File: src/rtl/ram_port_arbiter_if.sv
// Single requester port of the RAM arbiter: request/write payload in, grant and
// registered read data back. The requester uses master, the arbiter uses slave.
interface ram_port_arbiter_if #(
    parameter int AW = 32,
    parameter int DW = 32
);
    logic          req;
    logic          we;
    logic [AW-1:0] addr;
    logic [DW-1:0] wdata;
    logic          gnt;
    logic [DW-1:0] rdata;
    logic          rvalid;

    modport master (
        output req, we, addr, wdata,
        input  gnt, rdata, rvalid
    );

    modport slave (
        input  req, we, addr, wdata,
        output gnt, rdata, rvalid
    );
endinterface

File: src/rtl/ram_port_arbiter.sv
// Shares the data RAM port between the CPU load/store unit and the UART loader DMA.
// CPU has fixed priority, but a hold window of MAX_HOLD grants bounds either side's tenure.
module ram_port_arbiter #(
    parameter int AW       = 32,
    parameter int DW       = 32,
    parameter int MAX_HOLD = 8
) (
    input  logic                clk,
    input  logic                rst_n,
    ram_port_arbiter_if.slave   cpu,
    ram_port_arbiter_if.slave   dma,
    output logic                ram_we,
    output logic [AW-1:0]       ram_addr,
    output logic [DW-1:0]       ram_wdata,
    input  logic [DW-1:0]       ram_rdata
);

    typedef enum logic [1:0] {
        S_IDLE = 2'd0,
        S_CPU  = 2'd1,
        S_DMA  = 2'd2
    } state_t;

    localparam int            HW       = (MAX_HOLD > 1) ? $clog2(MAX_HOLD) : 1;
    localparam logic [HW-1:0] HOLD_MAX = HW'(MAX_HOLD - 1);

    state_t        state, state_next;
    logic [HW-1:0] hold_cnt, hold_next;

    logic          cpu_gnt, dma_gnt;
    logic          cpu_rvalid_q, dma_rvalid_q;
    logic [DW-1:0] cpu_rdata_q, dma_rdata_q;

    // NOTE: sequential state uses non-blocking assignments so every flop samples pre-edge values.
    always_ff @(posedge clk or negedge rst_n) begin
        if (!rst_n) begin
            state    <= S_IDLE;
            hold_cnt <= '0;
        end else begin
            state    <= state_next;
            hold_cnt <= hold_next;
        end
    end

    // hold_cnt counts grants already given to the current owner; it saturates
    // while the other side is quiet so a late request is served on the next grant.
    // NOTE: defaults at the top of every always_comb keep it free of inferred latches.
    always_comb begin
        state_next = state;
        hold_next  = hold_cnt;
        unique case (state)
            S_IDLE: begin
                hold_next = '0;
                if (cpu.req)      state_next = S_CPU;
                else if (dma.req) state_next = S_DMA;
            end
            S_CPU: begin
                if (!cpu.req) begin
                    hold_next  = '0;
                    state_next = dma.req ? S_DMA : S_IDLE;
                end else if (hold_cnt == HOLD_MAX) begin
                    if (dma.req) begin
                        hold_next  = '0;
                        state_next = S_DMA;
                    end
                end else begin
                    hold_next = hold_cnt + HW'(1);
                end
            end
            S_DMA: begin
                if (!dma.req) begin
                    hold_next  = '0;
                    state_next = cpu.req ? S_CPU : S_IDLE;
                end else if (hold_cnt == HOLD_MAX) begin
                    if (cpu.req) begin
                        hold_next  = '0;
                        state_next = S_CPU;
                    end
                end else begin
                    hold_next = hold_cnt + HW'(1);
                end
            end
            default: begin
                hold_next  = '0;
                state_next = S_IDLE;
            end
        endcase
    end

    always_comb begin
        cpu_gnt   = 1'b0;
        dma_gnt   = 1'b0;
        ram_we    = 1'b0;
        ram_addr  = '0;
        ram_wdata = '0;
        unique case (state)
            S_CPU: begin
                cpu_gnt   = cpu.req;
                ram_we    = cpu.req & cpu.we;
                ram_addr  = cpu.addr;
                ram_wdata = cpu.wdata;
            end
            S_DMA: begin
                dma_gnt   = dma.req;
                ram_we    = dma.req & dma.we;
                ram_addr  = dma.addr;
                ram_wdata = dma.wdata;
            end
            default: ;
        endcase
    end

    // The RAM reads combinationally, so read data is captured at the grant edge itself.
    always_ff @(posedge clk or negedge rst_n) begin
        if (!rst_n) begin
            cpu_rvalid_q <= 1'b0;
            dma_rvalid_q <= 1'b0;
            cpu_rdata_q  <= '0;
            dma_rdata_q  <= '0;
        end else begin
            cpu_rvalid_q <= cpu_gnt & ~cpu.we;
            dma_rvalid_q <= dma_gnt & ~dma.we;
            if (cpu_gnt && !cpu.we) cpu_rdata_q <= ram_rdata;
            if (dma_gnt && !dma.we) dma_rdata_q <= ram_rdata;
        end
    end

    assign cpu.gnt    = cpu_gnt;
    assign cpu.rvalid = cpu_rvalid_q;
    assign cpu.rdata  = cpu_rdata_q;
    assign dma.gnt    = dma_gnt;
    assign dma.rvalid = dma_rvalid_q;
    assign dma.rdata  = dma_rdata_q;

endmodule

File: src/flat_wrapper.sv
// flat-port wrapper written by rule: the top's interface ports become plain ports
module ram_port_arbiter_flat 
#(
    parameter int AW       = 32,
    parameter int DW       = 32,
    parameter int MAX_HOLD = 8
)
  (clk, rst_n, ram_we, ram_addr, ram_wdata, ram_rdata, cpu_req, cpu_we, cpu_addr, cpu_wdata, cpu_gnt, cpu_rdata, cpu_rvalid, dma_req, dma_we, dma_addr, dma_wdata, dma_gnt, dma_rdata, dma_rvalid);
  ram_port_arbiter_if #(.AW(AW), .DW(DW)) cpu_i ();
  ram_port_arbiter_if #(.AW(AW), .DW(DW)) dma_i ();
  input  logic clk;
  input  logic rst_n;
  output logic ram_we;
  output logic [AW-1:0] ram_addr;
  output logic [DW-1:0] ram_wdata;
  input  logic [DW-1:0] ram_rdata;
  input wire logic [$bits(cpu_i.req)-1:0] cpu_req;
  input wire logic [$bits(cpu_i.we)-1:0] cpu_we;
  input wire logic [$bits(cpu_i.addr)-1:0] cpu_addr;
  input wire logic [$bits(cpu_i.wdata)-1:0] cpu_wdata;
  output wire logic [$bits(cpu_i.gnt)-1:0] cpu_gnt;
  output wire logic [$bits(cpu_i.rdata)-1:0] cpu_rdata;
  output wire logic [$bits(cpu_i.rvalid)-1:0] cpu_rvalid;
  input wire logic [$bits(dma_i.req)-1:0] dma_req;
  input wire logic [$bits(dma_i.we)-1:0] dma_we;
  input wire logic [$bits(dma_i.addr)-1:0] dma_addr;
  input wire logic [$bits(dma_i.wdata)-1:0] dma_wdata;
  output wire logic [$bits(dma_i.gnt)-1:0] dma_gnt;
  output wire logic [$bits(dma_i.rdata)-1:0] dma_rdata;
  output wire logic [$bits(dma_i.rvalid)-1:0] dma_rvalid;
  assign cpu_i.req = cpu_req;
  assign cpu_i.we = cpu_we;
  assign cpu_i.addr = cpu_addr;
  assign cpu_i.wdata = cpu_wdata;
  assign cpu_gnt = cpu_i.gnt;
  assign cpu_rdata = cpu_i.rdata;
  assign cpu_rvalid = cpu_i.rvalid;
  assign dma_i.req = dma_req;
  assign dma_i.we = dma_we;
  assign dma_i.addr = dma_addr;
  assign dma_i.wdata = dma_wdata;
  assign dma_gnt = dma_i.gnt;
  assign dma_rdata = dma_i.rdata;
  assign dma_rvalid = dma_i.rvalid;
  ram_port_arbiter #(.AW(AW), .DW(DW), .MAX_HOLD(MAX_HOLD)) u_core (.clk(clk), .rst_n(rst_n), .cpu(cpu_i), .dma(dma_i), .ram_we(ram_we), .ram_addr(ram_addr), .ram_wdata(ram_wdata), .ram_rdata(ram_rdata));
endmodule
File: config.mk
export PLATFORM = ihp-sg13g2
export DESIGN_NAME = ram_port_arbiter_flat
export DESIGN_NICKNAME = d
export VERILOG_FILES = /design/src/rtl/ram_port_arbiter_if.sv /design/src/rtl/ram_port_arbiter.sv /design/src/flat_wrapper.sv
export SDC_FILE = /design/constraint.sdc
export NUM_CORES = 1
export LEC_CHECK = 0
export ABC_AREA = 1
export BUFFER_PORTS_ARGS = -buffer_cell sg13g2_buf_2
export CORE_ASPECT_RATIO = 0.8
export CORE_UTILIZATION = 43
export DETAILED_ROUTE_END_ITERATION = 12
export GPL_ROUTABILITY_DRIVEN = 1
export GPL_TIMING_DRIVEN = 0
export HOLD_SLACK_MARGIN = 0.12
export PLACE_DENSITY = 0.82
export REMOVE_ABC_BUFFERS = 1
export SKIP_LAST_GASP = 1
export SYNTH_ARGS = -nofsm -noshare
export SYNTH_HDL_FRONTEND = slang
export SYNTH_SLANG_ARGS = --single-unit
File: constraint.sdc
create_clock -name clk -period 1.1 [get_ports clk]
set_input_delay 0.11 -clock clk [delete_from_list [all_inputs] [get_ports clk]]
set_output_delay 0.11 -clock clk [all_outputs]
set_load 0.05 [all_outputs]
==> results.yml, run 1 <==
routing:
  metal3WireLength_um: 9390
  routed_wl_um: 26100
  routed-via-count: 5030
  drt_iter0_markers: 329
  drt_first_pass_iters: 4
  wire_per_inst_um: 28.8
  wl_metal4_um: 1970
  vias_per_cell: 5.56
  drc: 0
  postRouteAntennaNets: 0
  wl_metal2_um: 14700
timing:
  fmax_mhz: 720
  slew_viol_final: 0
  drv_fanout: 1
  rsz0062_at_grt: "yes"
  slew_headroom_pct: 90.5
  min_period_ns: 1.39
  fin_tns_setup_ns: -16.74
  tightest_slew_ns: 0.238
  fin_crit_sh_pct: 126
  fin_hold_ws_ns: 0.109
  setup_slack_ns: -0.289
  setup_viol: 123
  finalClockSkew_ns: 0.00451
  hold_viol: 0
die:
  die_x_um: 175
  ioPinCount: 299
  start_util_pct: 44.0
  dieArea_um2: 25700
  n_tap_cell: 0
  rows: 29
  die_h_um: 147
  core_um2: 15300
global_routing:
  overflow: 0
  antenna_found_initial: 0
  grt_first_pass_wirelength_um: 36500
  grt_pass1_vias: 4665
  grt_max_degree: 17
  grt_use_total_pct: 12.9
placement:
  io_buffers: 298
  dp_hpwl_um: 19200
  place.gp.congestion: 0.586
  dpl-instance-area_um2: 9550
worst_setup_path:
  cp.arrival_ns: 1.28
  cp_slowest_cell: "dfrbpq_2"
  worstSetupPathType: "register to output port"
  cp_max_fo: 8
  path_cells: "buf_2 > nor2_2 > buf_8 > buf_8 > buf_8 > nand2_2 > o21ai_1 > buf_4"
  cp-end-kind: "output port"
  crit_path_start_kind: "register"
  cp_common_cell: "buf_8"
  crit_required_ns: 0.99
  slowest_delay_ns: 0.20
synth:
  ys_ff_latch: 71
  synth.distinct_cells: 17
  avgSynthCellArea_um2: 13.8
  netlist_area_um2: 6740
  synth-seq-area-share_pct: 51.6
  syn_inst: 490
  ys_warn_count: 1
clocking:
  tritoncts: "done"
  clock_latency_ns: 0.29
  clockBufferDepth: 2
  cts_root_buffer: "buf_8"
  htree_levels: 4
  path_clk_slew_ns: 0.03
  cts_buffers: 17
  cts.sink_count: 71
finish:
  fillers: 570
  antenna_cells: 0
  layout.nets: 1064
  multi_input_area_um2: 2450
  area.sequential_um2: 3480
  design_area_um2: 12300
  drive_gt1_share_pct: 45.3
  synthToLayoutAreaGrowth_pct: 82.8
  post-route-util_pct: 80.5
power:
  power.switching_mw: 7.30
  clkPwrFrac_pct: 17.0
  internal_power_mw: 10.8
  combinationalPowerShare_pct: 52.3
  p_seq_share_pct: 30.7
  peakVddDrop_mv: 50.7
  powerDensity_nw_per_um2: 1470
  p_leak_nw: 334
  p_sw_share_pct: 40.4
run:
  cap_violations: 0
hold_path:
  hold_class: "input pin to register"
status:
  violations: "max-fanout violations, negative setup slack"
  status: "finished with violations"
-- cell type report --
type                       count  area share (%)
clock inverter                 9           0.397
sequential                    71            28.2
inverter                     105            4.77
clock buffer                  17            6.08
timing repair buffer         416            40.6
multi-input combinational    287            19.9
-- power by group through the flow --
| stage | Combinational [mW] | Sequential [mW] | Clock (mW) |
|---|---|---|---|
| after floorplan | 3.10 | 7.27 | 0 |
| after global placement | 7.21 | 5.49 | 0 |
| after detailed placement | 7.47 | 5.53 | 0 |
| after CTS | 8.78 | 5.54 | 3.10 |
| after global routing | 9.84 | 5.64 | 3.20 |
| final | 9.45 | 5.55 | 3.07 |
-- sequential cells by signal, summed over array words and instances (netlist names) --
name               cells
u_core.cpu.rdata      32
u_core.hold_cnt        3
u_core.dma.rdata      32
u_core.cpu.rvalid      1
u_core.dma.rvalid      1
u_core.state           2
-- kinds of logic after synthesis --
logic type | count (synthesis) | share of synthesized area (%)
DFF | 71 | 51.6
xor gates and xnor gates | 2 | 0.431
buffers and inverters | 132 | 13.4
and+or+nand+nor | 151 | 16.6
AOI/OAI and AO/OA | 134 | 18.0
-- path summary, 6_finish.rpt --
kind	startpoint	to	slack, ns	cells after the start
setup reg to reg	u_core.state[0]	u_core.dma.rdata[25]	-0.12	11
max in group asynchronous	rst_n	u_core.cpu.rdata[21]	0.41	4
min in group asynchronous	rst_n	u_core.dma.rdata[23]	0.15	2
hold / removal	cpu_req	u_core.state[1]	0.11	4
hold reg to reg	u_core.dma.rdata[18]	u_core.dma.rdata[18]	0.29	2
setup / recovery	u_core.state[0]	ram_wdata[18]	-0.29	8
-- critical path: cells and delay by family (launching register included) --
family | cells | cell delay (ns)
AND/OR/NAND/NOR | 2 | 0.16
AO/OA/AOI/OAI | 1 | 0.07
buffers and inverters | 5 | 0.56
flip-flops | 1 | 0.20
-- Yosys cell counts --
| cell | count | area, um2 |
|---|---|---|
| inv_1 | 101 | 550 |
| o21ai_1 | 130 | 1180 |
| dfrbpq_1 | 71 | 3480 |
| nand3_1 | 4 | 36.3 |
| nand2_1 | 141 | 1020 |
| xor2_1 | 1 | 14.5 |
| buf_1 | 12 | 87.1 |
| nor2_1 | 3 | 21.8 |
| xnor2_1 | 1 | 14.5 |
| buf_4 | 8 | 116 |
| buf_2 | 3 | 27.2 |
| nor2b_1 | 1 | 9.07 |
| nand2_2 | 1 | 10.9 |
| nand2b_2 | 1 | 14.5 |
| buf_8 | 4 | 94.3 |
| a21oi_1 | 4 | 36.3 |
| inv_2 | 4 | 29.0 |
-- routing by layer --
layer   track usage [%]  vias to the layer above  share of wire, %
Metal2             37.2                     2359                56
Metal4            0.961                        0               7.5
Metal3             16.2                      275                36
Metal1                -                     2396                 -
Metal5                0                        -                 0
-- layout by cell type, fill, tap and decap left out, drive strengths merged --
master	instances
nand2	142
dlygate4sd3	34
a21oi	4
inv	114
xnor2	1
nand3	4
o21ai	130
nor2b	1
nand2b	1
buf	399
xor2	1
nor2	3
dfrbpq	71
-- metrics by stage --
| stage | setup slack (ns) | std cells | total power [mW] |
|---|---|---|---|
| floorplan | -0.824 | 463 | 10.4 |
| global placement | -1.38 | 761 | 12.7 |
| detailed placement | -0.266 | 820 | 13.0 |
| CTS | -0.243 | 890 | 17.4 |
| global route | -0.335 | 905 | 18.7 |
| finish | -0.289 | 905 | 18.1 |
-- what timing repair did --
action | 4_1_cts | 5_1_grt
gates resized for setup | 136 | 87
pin swaps | 5 | 17
hold endpoints to repair | 68 | 0
hold buffers | 35 | 0
setup buffers | 10 | 16
endpoints found under the setup margin | 65 | 131
No activity file was read; power rests on OpenSTA's default activity.
==> run 2: changes to the inputs <==
BUFFER_PORTS_ARGS = -buffer_cell sg13g2_buf_4   (was -buffer_cell sg13g2_buf_2)
CELL_PAD_IN_SITES_DETAIL_PLACEMENT = 0   (was not set)
CELL_PAD_IN_SITES_GLOBAL_PLACEMENT = 2   (was not set)
CORE_UTILIZATION = 23   (was 43)
PLACE_DENSITY = not set   (was 0.82)
PLACE_DENSITY_LB_ADDON = 0.1   (was not set)
==> run 2 against run 1 <==
  * Final area increased by 16%
  * Sequential power grew 0.7%
  * Combinational power is 12% higher
  * Utilization decreased by 31 points
  * Critical path type unchanged
  * Critical path depth is the same
  * The flow still finishes with violations (max-fanout violations, negative setup slack)
  * Clock power about the same
  * Die area increased by 66%
  * Worst hold slack gained 0.078 ns
  * Via count fell by 10%
  * Sequential share of layout area fell by 3.9 points
  * Fmax is 7.6% higher
  * Global-route usage shrank 4.6 points
==> results.yml, run 2 (same netlist as run 1, synthesis figures left out) <==
finish:
  layout_commonest_cell: "buf_4"
  area.sequential_um2: 3480
  drive_gt1_share_pct: 49.7
  layout.nets: 1062
  layout_common_cells: "buf_4 (306), o21ai_1 (130), inv_1 (108)"
  multi_input_area_um2: 2610
  post-route-util_pct: 49.5
  design_area_um2: 14300
  stdcell_count: 903
  antenna_cells: 0
  synthToLayoutAreaGrowth_pct: 112
  fillers: 1688
placement:
  io_buffers: 298
  dpl-instance-area_um2: 11100
  place.gp.congestion: 0.532
  dp_hpwl_um: 23200
  dpl.cell_count: 812
global_routing:
  antenna_found_initial: 0
  grt_use_total_pct: 8.31
  grtUsagemetal2_pct: 23.2
  grt_max_degree: 17
  metal3_usage_pct: 11.1
  grt_first_pass_wirelength_um: 38700
  grt_pass1_vias: 4765
  grt_most_used_layer: "Metal2"
  overflow: 0
  use_metal4_pct: 0.296
power:
  power_mw: 19.3
  internal_power_mw: 11.9
  power.switching_mw: 7.42
  p_seq_share_pct: 29.0
  clkPwrFrac_pct: 16.0
  combinationalPowerShare_pct: 55.0
  peakVddDrop_mv: 25.8
  p_leak_nw: 1070
  p_sw_share_pct: 38.5
  powerDensity_nw_per_um2: 1350
status:
  violations: "max-fanout violations, negative setup slack"
  status: "finished with violations"
worst_setup_path:
  crit_buf_inv: 5
  slowest_delay_ns: 0.21
  cp.arrival_ns: 1.18
  crit_path_start_kind: "register"
  path_cells: "buf_2 > nor2_2 > buf_8 > buf_16 > buf_16 > nand2_2 > o21ai_1 > buf_4"
  cp_max_fo: 8
  crit_required_ns: 0.99
  worstSetupPathType: "register to output port"
  cp_top_family: "buffers and inverters"
  cp-end-kind: "output port"
  cp_slowest_cell: "dfrbpq_2"
  cp_common_cell: "buf_16"
hold_path:
  hold_class: "input pin to asynchronous set/reset pin"
timing:
  setup_viol: 87
  hold_viol: 0
  min_period_ns: 1.29
  slew_headroom_pct: 89.6
  slew_viol_final: 0
  drv_fanout: 1
  tightest_slew_ns: 0.262
  fmax_mhz: 774
  fin_tns_setup_ns: -10.53
  finalClockSkew_ns: 0.00385
  rsz0062_at_grt: "yes"
  fin_crit_sh_pct: 117
  setup_slack_ns: -0.191
die:
  dieArea_um2: 42600
  ioPinCount: 299
  n_tap_cell: 0
  start_util_pct: 23.3
  core_um2: 28900
  die_h_um: 188
  die_x_um: 226
  rows: 40
clocking:
  clockBufferDepth: 2
  cts_root_buffer: "buf_8"
  clock_latency_ns: 0.29
  tritoncts: "done"
  htree_levels: 4
  cts_buffers: 17
  cts.sink_count: 71
  path_clk_slew_ns: 0.03
routing:
  vias_per_cell: 4.99
  drt_first_pass_iters: 4
  routed_wl_um: 27300
  drc: 0
  postRouteAntennaNets: 0
  wire_per_inst_um: 30.2
  drt_iter0_markers: 182
  routed-via-count: 4504
run:
  cap_violations: 0
[run 2: cell count changes in the layout (fill, tap and decap cells not counted), sizes merged]
| cell | change |
|---|---|
| buf | -2 |
[run 2: through the flow]
stage | hold slack, ns | setup slack, ns
6_report | 0.187 | -0.191
3_5_place_dp | 0.285 | -0.346
3_3_place_gp | 0.280 | -1.83
4_1_cts | 0.161 | -0.215
5_1_grt | 0.189 | -0.288
2_1_floorplan | 0.207 | -0.824
[run 2: path summary, 6_finish.rpt]
check | depth (start not counted) | to | slack [ns] | startpoint
max | 8 | ram_addr[22] | -0.19 | u_core.state[0]
min | 2 | u_core.dma.rdata[4] | 0.19 | rst_n
max reg2reg | 9 | u_core.cpu.rdata[2] | -0.02 | u_core.state[0]
min reg2reg | 2 | u_core.cpu.rdata[24] | 0.29 | u_core.cpu.rdata[24]
max in group asynchronous | 4 | u_core.dma.rdata[3] | 0.22 | rst_n
min in group clk | 4 | u_core.dma.rdata[4] | 0.19 | dma_we
[run 2: repair_timing]
item / in CTS / in global routing
endpoints found under the hold margin: 69 / 0
gates resized for setup: 145 / 84
setup endpoints to repair: 126 / 111
setup buffers: 21 / 12
gates cloned: 0 / 0
pin swaps: 6 / 14
hold buffers: 35 / 0
[run 2: cell type report]
class / count / share of cell area [%]
clock buffer: 17 / 5.24
clock inverter: 9 / 0.342
inverter: 105 / 4.12
multi-input combinational: 287 / 18.2
sequential: 71 / 24.3
timing repair buffer: 414 / 47.7
[run 2: routing by layer]
metal / up-vias / wire [um]
Metal1: 2387 / -
Metal2: 2055 / 16900
Metal3: 62 / 9820
Metal4: 0 / 559
Metal5: - / 0
[run 2: worst register-to-register path: cells and delay by family, from the launching register on]
| kind | cells | stage delay, ns |
|---|---|---|
| AOI/OAI and AO/OA | 1 | 0.08 |
| buffers and inverters | 6 | 0.50 |
| and+or+nand+nor | 2 | 0.20 |
| DFF | 1 | 0.21 |
[run 2: power by group through the flow]
| stage | combinational, mW | clock (mW) | sequential [mW] |
|---|---|---|---|
| final | 10.6 | 3.09 | 5.59 |
| after global routing | 11.1 | 3.25 | 5.69 |
| after CTS | 9.98 | 3.15 | 5.59 |
| after detailed placement | 8.67 | 0 | 5.59 |
| after global placement | 7.93 | 0 | 5.55 |
| after floorplan | 3.10 | 0 | 7.27 |
